`config.mk`:
```
export PLATFORM = asap7
export DESIGN_NAME = motor_pwm_driver
export DESIGN_NICKNAME = d
export VERILOG_FILES = /design/src/rtl/motor_pwm_driver.sv
export SDC_FILE = /design/constraint.sdc
export NUM_CORES = 1
export LEC_CHECK = 0
export BUFFER_PORTS_ARGS = -buffer_cell BUFx2_ASAP7_75t_R
export CORE_ASPECT_RATIO = 0.5
export CORE_MARGIN = 2
export CORE_UTILIZATION = 30
export CORNER = TC
export DETAILED_ROUTE_END_ITERATION = 10
export PLACE_DENSITY = 0.53
export SLEW_MARGIN = 20
export SYNTH_ARGS = -nofsm -noshare
export SYNTH_HDL_FRONTEND = slang
export SYNTH_SLANG_ARGS = --single-unit
```
`constraint.sdc`:
```
# times in ps, capacitances in fF
create_clock -name CLOCK_50 -period 807 [get_ports CLOCK_50]
set_input_delay 121.05 -clock CLOCK_50 [delete_from_list [all_inputs] [get_ports CLOCK_50]]
set_output_delay 121.05 -clock CLOCK_50 [all_outputs]
set_load 2 [all_outputs]
```
`src/rtl/motor_pwm_driver.sv`:
```
// motor_pwm_driver: two-wheel H-bridge PWM driver with soft-start ramping,
// brake-before-reverse dead time and period-aligned duty updates.
module motor_pwm_driver #(
  parameter int PWM_PERIOD = 1000,
  parameter int DUTY_FWD   = 700,
  parameter int DUTY_TURN  = 500,
  parameter int RAMP_STEP  = 10,
  parameter int RAMP_DIV   = 5000,
  parameter int DEADTIME   = 2500
) (
  input  logic       CLOCK_50,
  input  logic       reset,
  input  logic [4:0] motor_state,
  input  logic       overwrite,
  output logic       left_pwm,
  output logic       right_pwm,
  output logic       left_dir,
  output logic       right_dir,
  output logic       moving,
  output logic       cmd_err
);
  localparam int DW = $clog2(PWM_PERIOD + 1);
  localparam int PW = (PWM_PERIOD > 1) ? $clog2(PWM_PERIOD) : 1;
  localparam int RW = (RAMP_DIV > 1) ? $clog2(RAMP_DIV) : 1;
  localparam int TW = $clog2(DEADTIME + 1);
  localparam logic [DW-1:0] D_FWD  = DW'(DUTY_FWD);
  localparam logic [DW-1:0] D_TURN = DW'(DUTY_TURN);
  localparam logic [DW-1:0] D_STEP = DW'(RAMP_STEP);
  localparam logic [PW-1:0] P_LAST = PW'(PWM_PERIOD - 1);
  localparam logic [RW-1:0] R_LAST = RW'(RAMP_DIV - 1);
  localparam logic [TW-1:0] T_LAST = TW'(DEADTIME - 1);
  localparam logic [4:0]    C_STOP = 5'b00001;

  typedef enum logic [1:0] {IDLE, RAMP, BRAKE, DEAD} wheel_e;

  logic [4:0]    cmd_q;
  logic          err_q;
  logic          cmd_ok;
  logic [PW-1:0] pcnt_q;
  logic [RW-1:0] rcnt_q;
  logic          tick;
  logic          wrap;
  wheel_e        st_q   [2];
  wheel_e        st_d   [2];
  logic [DW-1:0] duty_q [2];
  logic [DW-1:0] duty_d [2];
  logic [DW-1:0] app_q  [2];
  logic [DW-1:0] app_d  [2];
  logic [DW-1:0] tduty  [2];
  logic [TW-1:0] dcnt_q [2];
  logic [TW-1:0] dcnt_d [2];
  logic          dir_q  [2];
  logic          dir_d  [2];
  logic          tdir   [2];
  logic          pwm_q  [2];
  logic          mov_q;

  function automatic logic [DW-1:0] step_to(
    input logic [DW-1:0] cur,
    input logic [DW-1:0] tgt
  );
    if (tgt > cur)
      return (tgt - cur < D_STEP) ? tgt : cur + D_STEP;
    else
      return (cur - tgt < D_STEP) ? tgt : cur - D_STEP;
  endfunction

  assign cmd_ok = (motor_state != 5'd0) &&
                  ((motor_state & (motor_state - 5'd1)) == 5'd0);
  assign tick   = (rcnt_q == R_LAST);
  assign wrap   = (pcnt_q == P_LAST);

  always_ff @(posedge CLOCK_50 or negedge reset) begin
    if (!reset) begin
      cmd_q  <= C_STOP;
      err_q  <= 1'b0;
      pcnt_q <= '0;
      rcnt_q <= '0;
    end else begin
      cmd_q  <= cmd_ok ? motor_state : C_STOP;
      err_q  <= !cmd_ok;
      pcnt_q <= wrap ? '0 : pcnt_q + 1'b1;
      rcnt_q <= tick ? '0 : rcnt_q + 1'b1;
    end
  end

  // STOP keeps each wheel's current direction so it never triggers a brake
  always_comb begin
    tdir[0]  = dir_q[0];
    tdir[1]  = dir_q[1];
    tduty[0] = '0;
    tduty[1] = '0;
    unique case (1'b1)
      cmd_q[0]: ;
      cmd_q[1]: begin
        tdir[0]  = 1'b1;  tdir[1]  = 1'b1;
        tduty[0] = D_FWD; tduty[1] = D_FWD;
      end
      cmd_q[2]: begin
        tdir[0]  = 1'b0;   tdir[1]  = 1'b1;
        tduty[0] = D_TURN; tduty[1] = D_TURN;
      end
      cmd_q[3]: begin
        tdir[0]  = 1'b1;   tdir[1]  = 1'b0;
        tduty[0] = D_TURN; tduty[1] = D_TURN;
      end
      cmd_q[4]: begin
        tdir[0]  = 1'b0;  tdir[1]  = 1'b0;
        tduty[0] = D_FWD; tduty[1] = D_FWD;
      end
      default: ;
    endcase
  end

  always_comb begin
    for (int w = 0; w < 2; w++) begin
      st_d[w]   = st_q[w];
      duty_d[w] = duty_q[w];
      dir_d[w]  = dir_q[w];
      dcnt_d[w] = dcnt_q[w];
      unique case (st_q[w])
        IDLE: begin
          duty_d[w] = '0;
          if (tduty[w] != '0) begin
            st_d[w]   = (tdir[w] == dir_q[w]) ? RAMP : DEAD;
            dcnt_d[w] = '0;
          end
        end
        RAMP: begin
          if (tdir[w] != dir_q[w])
            st_d[w] = BRAKE;
          else if (duty_q[w] == '0 && tduty[w] == '0)
            st_d[w] = IDLE;
          else if (tick)
            duty_d[w] = step_to(duty_q[w], tduty[w]);
        end
        BRAKE: begin
          if (duty_q[w] == '0) begin
            st_d[w]   = DEAD;
            dcnt_d[w] = '0;
          end else if (tick) begin
            duty_d[w] = step_to(duty_q[w], '0);
          end
        end
        DEAD: begin
          duty_d[w] = '0;
          // dead time only counts once the applied duty has really reached 0
          if (app_q[w] != '0) begin
            dcnt_d[w] = '0;
          end else if (dcnt_q[w] == T_LAST) begin
            dir_d[w]  = tdir[w];
            st_d[w]   = (tduty[w] != '0) ? RAMP : IDLE;
            dcnt_d[w] = '0;
          end else begin
            dcnt_d[w] = dcnt_q[w] + 1'b1;
          end
        end
        default: st_d[w] = IDLE;
      endcase
      if (overwrite) begin
        st_d[w]   = IDLE;
        duty_d[w] = '0;
        dcnt_d[w] = '0;
      end
      app_d[w] = overwrite ? '0 : (wrap ? duty_q[w] : app_q[w]);
    end
  end

  always_ff @(posedge CLOCK_50 or negedge reset) begin
    if (!reset) begin
      for (int w = 0; w < 2; w++) begin
        st_q[w]   <= IDLE;
        duty_q[w] <= '0;
        dir_q[w]  <= 1'b1;
        dcnt_q[w] <= '0;
        app_q[w]  <= '0;
        pwm_q[w]  <= 1'b0;
      end
      mov_q <= 1'b0;
    end else begin
      for (int w = 0; w < 2; w++) begin
        st_q[w]   <= st_d[w];
        duty_q[w] <= duty_d[w];
        dir_q[w]  <= dir_d[w];
        dcnt_q[w] <= dcnt_d[w];
        app_q[w]  <= app_d[w];
        pwm_q[w]  <= !overwrite && (DW'(pcnt_q) < app_q[w]);
      end
      mov_q <= (app_d[0] != '0) || (app_d[1] != '0);
    end
  end

  assign left_pwm  = pwm_q[0];
  assign right_pwm = pwm_q[1];
  assign left_dir  = dir_q[0];
  assign right_dir = dir_q[1];
  assign moving    = mov_q;
  assign cmd_err   = err_q;

endmodule
```
==> results of run 1 <==
[cells in the mapped netlist, types with 29 or more instances]
| cell type | count | area, sq um |
|---|---|---|
| NAND2x1 | 81 | 7.09 |
| OR2x2 | 29 | 2.54 |
| AO21x1 | 63 | 5.51 |
| OAI21x1 | 34 | 3.97 |
| NOR2x1 | 30 | 2.62 |
| XNOR2x2 | 55 | 8.82 |
| AND2x2 | 57 | 4.99 |
| BUFx2 | 57 | 4.16 |
| OR3x1 | 46 | 4.02 |
| AND3x1 | 33 | 2.89 |
| INVx1 | 75 | 3.28 |
| DFFASRHQNx1 | 100 | 37.9 |
| OA21x2 | 42 | 4.29 |
| OA211x2 | 41 | 4.78 |
[placed cells by master, fill, tap and decap left out, drive strengths merged, types with 2 or more instances in the layout]
master     instances
DFFASRHQN        100
TIEHI            100
INV               84
NAND2             81
AO21              63
AND2              57
XNOR2             56
OR3               46
OA21              42
OA211             41
OAI21             34
AND3              33
NOR2              31
OR2               29
BUF               29
AO32              19
XOR2              19
AOI21             18
OR4               16
MAJ               16
AND4              15
OR5                8
AO221              8
AND5               8
OA22               6
AOI211             6
OA31               4
AO22               4
FA                 4
AOI221             3
AO31               3
AO222              2
AOI22              2
NOR3               2
NAND3              2
OA33               2
OAI22              2
[area by class of cell]
| type | instances | area share (%) |
|---|---|---|
| multi-input cells | 683 | 58.5 |
| flip-flops and latches | 100 | 29.4 |
| tie cells | 100 | 3.39 |
| well taps | 131 | 2.96 |
| inverters | 79 | 2.74 |
| clock buffers | 10 | 1.38 |
| repair buffers | 19 | 1.15 |
| clock inverters | 5 | 0.419 |
[sequential cells by signal, indices dropped and copies added (netlist names), 4 cells and up]
name and flops:
dcnt_q 24, app_q 20, duty_q 18, rcnt_q 13, pcnt_q 10, cmd_q 5
st_q 4
[report_power, final]
group / leakage, nW / switching (W) / total [W] / internal, W
combinational: 93.4 / 0.0000632 / 0.000116 / 0.0000523
sequential: 14.7 / 0.00000510 / 0.0000924 / 0.0000873
clock: 3.15 / 0.0000572 / 0.000105 / 0.0000473
total: 111 / 0.000125 / 0.000313 / 0.000187
[cell families after synthesis]
kind of cell | after synthesis | share of synthesized area (%)
other | 1 | 0.0356
AOI/OAI and AO/OA | 260 | 24.5
DFF | 100 | 30.8
and+or+nand+nor | 328 | 24.6
adders and majority gates | 20 | 2.37
buffers and inverters | 151 | 7.84
xor gates and xnor gates | 75 | 9.80
[worst paths after layout]
check	slack [ps]	endpoint	cells past startpoint	from
setup / recovery	151	duty_q[15]$_DFFE_PN0P_	16	cmd_q[0]$_DFF_PN1_
hold / removal	60	rcnt_q[0]$_DFF_PN0_	0	rcnt_q[0]$_DFF_PN0_
setup reg to reg	151	duty_q[15]$_DFFE_PN0P_	16	cmd_q[0]$_DFF_PN1_
hold reg to reg	60	rcnt_q[0]$_DFF_PN0_	0	rcnt_q[0]$_DFF_PN0_
max in group asynchronous	602	dcnt_q[21]$_DFFE_PN0P_	2	reset
min in group asynchronous	69	dcnt_q[13]$_DFFE_PN0P_	1	reset
[worst max-delay path, stage by stage (launching register included)]
cell and delay (ps):
DFFASRHQNx1 98, AND2x2 31, AO32x1 27, INVx1 31
FAx1 75, BUFx3 44, NOR2x1 19, OR4x1 44
OA21x2 24, OA31x2 29, OA211x2 38, OAI22x1 16
AND5x2 60, NAND2x1 18, OA211x2 43, OAI21x1 12
OA211x2 27
[per-stage QoR]
step,instance area [sq um],utilization (%),cells,hold slack (ps)
6_report,129,32.1,1127,60.0
5_1_grt,129,32.1,1127,61.7
4_1_cts,129,32.1,1127,60.8
3_5_place_dp,127,31.5,1112,57.7
3_3_place_gp,127,31.5,1112,56.8
2_1_floorplan,127,-,1034,55.1
[layer usage]
metal | vias up | part of all wire (%)
M1 | 3268 | -
M2 | 5083 | 42
M3 | 464 | 49
M4 | 31 | 8.1
M5 | 0 | 1.0
M6 | 0 | 0
M7 | - | 0
==> results.txt, run 1 <==
routed length on M2 - 1.13 mm
core box area - 401 sq um
M4 WL post-DR - 220 um
drc violations - 0
die width - 32.6 um
endpoints failing hold - 0
area of the multi-input gates - 75.4 sq um
routed wire length - 2.71 mm
hold_buf cts - 0
Final nets - 1004
Post-synth top flop - DFFASRHQNx1
DR iter-0 viols - 127
WS Path Type - flop to flop
vias in the first global route - 7963
synthesized area per cell - 0.132 sq um
port bufs - 13
Worst Tran Pin Value - 204 ps
Post-Route Skew - 5.22 ps
WL per Instance - 2.41 um
gate count after technology mapping - 935
FF/Latch Area - 37.9 sq um
leak pwr - 111 nW
GRT Max-Usage Layer - M2
Worst EP required - 847 ps
global-route wire length before repair - 4.23 mm
post-cts sizing count - 0
max cap viols - 0
area grow syn2layout - 4.75%
Clk Latency, worst-skew pair - 60 ps
num rows - 52
critical path capture point type - flop
share of cells above drive strength 1 - 31.8%
postcts setup bufs - 0
Vias - 8846
Fin Setup TNS - 0 ps
CTS sink count - 100
post-place setup slack - 154 ps
gpl congestion - 0.568
# IOs - 14
sequential area share after synthesis - 30.8%
die area - 598 sq um
power per cell area - 2430 nW/um^2
setup ws final - 151 ps
Yosys Warn Count - 1
GR Util M3 - 10.8%
unrepaired setup endpoints after global routing - false
pin count of the biggest net entering global routing - 52
number of diodes - 0
DR pass1 iterations - 4
Max VDD drop - 0.814 mV
Arr. time, crit path - 697 ps
CTS tree - done
asr flop ratio synth - 100%
CP Max Fanout - 12
Netlist cell types - 47
Hold/Removal Path Class - flop to flop
fmax - 1.52 GHz
vias per inst - 7.85
# fillers - 1888
GRT overflow - 0
status - finished, final reports clean
die height - 18.3 um
Starting Density - 30.7%
grt M4 use - 1.49%
M2 Usage GRT - 13.0%
Max clock buf depth - 2
Slew Viols, Final - 0
total power draw - 0.000313 W
Total GRT Usage - 5.38%
max_slew headroom - 36.1%
htree depth - 3
CTS clock-pin slew for the worst setup and hold paths - 23 ps
CTS Buf Count - 9
Final ANT Viol Nets - 0
WL M3 - 1.33 mm
Setup-failing EPs final - 0
DP HPWL - 1.98 mm
Startpoint Class - flop
clk root buf - BUFx8
Period minus WS final - 656 ps
Period Utilization, post-route - 81.3%
Synth Register Bits - 100
Post-Syn Area - 123 sq um
No activity file was read; power rests on OpenSTA's default activity.
==> inputs of run 2 (changes only) <==
--- a/config.mk
+++ b/config.mk
@@ -5,6 +5,7 @@
 export SDC_FILE = /design/constraint.sdc
 export NUM_CORES = 1
 export LEC_CHECK = 0
+export ABC_AREA = 1
 export BUFFER_PORTS_ARGS = -buffer_cell BUFx2_ASAP7_75t_R
 export CORE_ASPECT_RATIO = 0.5
 export CORE_MARGIN = 2
==> constraint.sdc (replaced) <==
# times in ps, capacitances in fF
create_clock -name CLOCK_50 -period 660 [get_ports CLOCK_50]
set_input_delay 99 -clock CLOCK_50 [delete_from_list [all_inputs] [get_ports CLOCK_50]]
set_output_delay 99 -clock CLOCK_50 [all_outputs]
set_load 2 [all_outputs]
==> run 2 against run 1 <==
First-iteration DRC count is 45% higher; cell area is 7.7% higher; maximum frequency is 23% higher; sequential cell count stayed put; core utilization is 1.2 points higher; synthesized cell count is 10% higher; die area is 3.2% higher; cell count is 13% higher; largest cell class unchanged; clock power is 32% higher; combinational power grew to 6.5 times the previous value.
==> results.txt, run 2 <==
Most Frequent Cell on Critical Path - OAI21x1 (was OA211x2)
WS Path Type - flop to flop (unchanged)
number of diodes - 0 (unchanged)
CP Max Fanout - 10 (was 12)
Yosys Warn Count - 1 (unchanged)
most frequent cells in the layout - INVx1 (158), NAND2x1 (116), DFFASRHQNx1 (100), TIEHIx1 (100), NOR2x1 (93) (was DFFASRHQNx1 (100), TIEHIx1 (100), NAND2x1 (81), INVx1 (75), AO21x1 (63))
Max clock buf depth - 2 (unchanged)
power per cell area - 7520 nW/um^2 (was 2430 nW/um^2)
Worst EP required - 700 ps (was 847 ps)
CTS Buf Count - 9 (unchanged)
post-cts sizing count - 0 (unchanged)
sequential area share after synthesis - 29.7% (was 30.8%)
M4 WL post-DR - 167 um (was 220 um)
WP buf/inv - 3 (was 2)
Worst Tran Pin Value - 154 ps (was 204 ps)
Setup-failing EPs final - 0 (unchanged)
Top reg by flops - dcnt_q (unchanged)
Period minus WS final - 533 ps (was 656 ps)
vias in the first global route - 8177 (was 7963)
die height - 18.6 um (was 18.3 um)
Period Utilization, post-route - 80.8% (was 81.3%)
port bufs - 13 (unchanged)
Design Area, Final - 139 sq um (was 129 sq um)
asr flop ratio synth - 100% (unchanged)
hold_buf cts - 0 (unchanged)
num rows - 53 (was 52)
GRT overflow - 0 (unchanged)
core box area - 417 sq um (was 401 sq um)
Netlist cell types - 41 (was 47)
DP HPWL - 2.12 mm (was 1.98 mm)
max cap viols - 0 (unchanged)
synthesized area per cell - 0.124 sq um (was 0.132 sq um)
Arr. time, crit path - 574 ps (was 697 ps)
fmax - 1.87 GHz (was 1.52 GHz)
die area - 617 sq um (was 598 sq um)
routed length on M2 - 1.25 mm (was 1.13 mm)
Max VDD drop - 2.34 mV (was 0.814 mV)
max layer used - M5 (unchanged)
CTS clock-pin slew for the worst setup and hold paths - 21 ps (was 23 ps)
Post-Route Skew - 4.70 ps (was 5.22 ps)
endpoints failing hold - 0 (unchanged)
WL per Instance - 2.13 um (was 2.41 um)
post-synthesis compound-gate area fraction - 23.6% (was 24.5%)
share of cells above drive strength 1 - 20.8% (was 31.8%)
# IOs - 14 (unchanged)
Vias - 9076 (was 8846)
WL M3 - 1.27 mm (was 1.33 mm)
gate count after technology mapping - 1030 (was 935)
top post-synthesis cells by area - DFFASRHQNx1 (30%), XOR2x2 (8.5%), NAND2x1 (7.9%) (was DFFASRHQNx1 (31%), XNOR2x2 (7.2%), NAND2x1 (5.8%))
worst path cell trace - NAND2x2 -> OAI21x1 -> NAND2x2 -> INVx3 -> FAx1 -> INVx1 -> NAND3x1 -> OAI21x1 -> NAND2x1 -> AND3x1 -> OAI21x1 -> INVx2 -> OA21x2 -> AOI21x1 -> OAI21x1 (was AND2x2 -> AO32x1 -> INVx1 -> FAx1 -> BUFx3 -> NOR2x1 -> OR4x1 -> OA21x2 -> OA31x2 -> OA211x2 -> OAI22x1 -> AND5x2 -> NAND2x1 -> OA211x2 -> OAI21x1 -> OA211x2)
global-route wire length before repair - 4.31 mm (was 4.23 mm)
critical path capture point type - flop (unchanged)
Fin Setup TNS - 0 ps (unchanged)
post-synth top area cell - DFFASRHQNx1 (unchanged)
worst hold slack - 52.2 ps (was 60.0 ps)
clk root buf - BUFx8 (unchanged)
commonest cells in the netlist - INVx1 (158), NAND2x1 (116), DFFASRHQNx1 (100) (was DFFASRHQNx1 (100), NAND2x1 (81), INVx1 (75))
# fillers - 2015 (was 1888)
Total GRT Usage - 5.35% (was 5.38%)
status - finished, final reports clean (unchanged)
postcts setup bufs - 0 (unchanged)
post-synthesis simple-gate area fraction - 29.1% (was 24.6%)
adder-cell share of the synthesized area - 0.742% (was 2.37%)
DR iter-0 viols - 184 (was 127)
xor and xnor area share after synthesis - 9.44% (was 9.80%)
pin count of the biggest net entering global routing - 44 (was 52)
Starting Density - 30.7% (about the same)
die width - 33.2 um (was 32.6 um)
Slew Viols, Final - 0 (unchanged)
drc violations - 0 (unchanged)
CTS sink count - 100 (unchanged)
Hold/Removal Path Class - primary input to async pin (was flop to flop)
Critical Path Max Stage Delay - 83 ps (was 98 ps)
CTS tree - done (unchanged)
gpl congestion - 0.573 (was 0.568)
CP delay by family, top - simple AND/OR/NAND/NOR gates (was compound AO/OA/AOI/OAI gates)
Final ANT Viol Nets - 0 (unchanged)
most common cell after layout, fill and taps aside - INVx1
routed wire length - 2.71 mm (unchanged)
leading registers by flop count - dcnt_q x24, app_q x20, duty_q x18 (unchanged)
Synth Register Bits - 100 (unchanged)
most frequent cell after synthesis - INVx1 (was DFFASRHQNx1)
Area after DPL - 136 sq um (was 127 sq um)
Post-synth top flop - DFFASRHQNx1 (unchanged)
area grow syn2layout - 8.61% (was 4.75%)
Post-Syn Area - 128 sq um (was 123 sq um)
Startpoint Class - flop (unchanged)
unrepaired setup endpoints after global routing - false (unchanged)
cell at the slowest stage of the critical path - DFFASRHQNx1 (unchanged)
Final nets - 1149 (was 1004)
main combinational cell family by area after synthesis - simple AND/OR/NAND/NOR gates (unchanged)
DR pass1 iterations - 4 (unchanged)
vias per inst - 7.12 (was 7.85)
max_slew headroom - 51.8% (was 36.1%)
area share of the largest cell type after synthesis - 29.7% (was 30.8%)
Clk Latency, worst-skew pair - 60 ps (about the same)
htree depth - 3 (unchanged)
leak pwr - 108 nW (was 111 nW)
max reg flops - 24 (unchanged)
[run 2: cell types whose count changed after synthesis, sizes merged, moves of 50 or more]
cell | before | now
XOR2 | 19 | 70
AOI21 | 18 | 68
NOR2 | 31 | 98
XNOR2 | 56 | 5
INV | 79 | 169
BUF | 72 | 21
[run 2: final timing paths]
kind / from / to / slack (ps) / depth (start not counted)
setup / recovery: cmd_q[3]$_DFF_PN0_ / duty_q[9]$_DFFE_PN0P_ / 127 / 15
hold / removal: reset / dcnt_q[7]$_DFFE_PN0P_ / 52 / 1
setup reg to reg: cmd_q[3]$_DFF_PN0_ / duty_q[9]$_DFFE_PN0P_ / 127 / 15
hold reg to reg: rcnt_q[0]$_DFF_PN0_ / rcnt_q[0]$_DFF_PN0_ / 58 / 0
max in group asynchronous: reset / duty_q[16]$_DFFE_PN0P_ / 489 / 2
min in group CLOCK_50: rcnt_q[0]$_DFF_PN0_ / rcnt_q[0]$_DFF_PN0_ / 58 / 0
[run 2: power by group]
group | switching, W | total (W) | internal (W)
combinational | 0.000462 | 0.000749 | 0.000287
sequential | 0.0000250 | 0.000155 | 0.000130
clock | 0.0000779 | 0.000139 | 0.0000608
[run 2: cell families after synthesis]
kind of cell / count (synthesis)
other cells: 1
xor+xnor: 75
flops: 100
fa+ha+maj: 5
compound gates: 276
buf+inv: 190
simple gates: 383
[run 2: per-stage QoR]
stage / power [W] / util (%) / cells / setup slack (ps)
after global placement: 0.000903 / 32.6 / 1259 / 129
final: 0.00104 / 33.3 / 1275 / 127
after floorplan: 0.000835 / - / 1129 / 141
after CTS: 0.00105 / 33.3 / 1275 / 125
after detailed placement: 0.000906 / 32.6 / 1259 / 124
after global routing: 0.00109 / 33.3 / 1275 / 101
[run 2: cell type report]
| class | count | area, sq um | share of cell area, % |
|---|---|---|---|
| tie | 100 | 4.37 | 3.15 |
| timing repair buffer | 18 | 1.40 | 1.01 |
| inverter | 169 | 7.61 | 5.49 |
| tap | 133 | 3.88 | 2.80 |
| multi-input combinational | 739 | 80.4 | 58.0 |
| clock buffer | 10 | 1.78 | 1.28 |
| clock inverter | 6 | 1.37 | 0.988 |
| sequential | 100 | 37.9 | 27.3 |
[run 2: routing by layer]
| layer | track usage (%) | vias up |
|---|---|---|
| M7 | 0 | - |
| M6 | 0 | 0 |
| M5 | 0.881 | 0 |
| M4 | 1.24 | 29 |
| M3 | 10.3 | 328 |
| M2 | 13.5 | 5224 |
| M1 | - | 3495 |
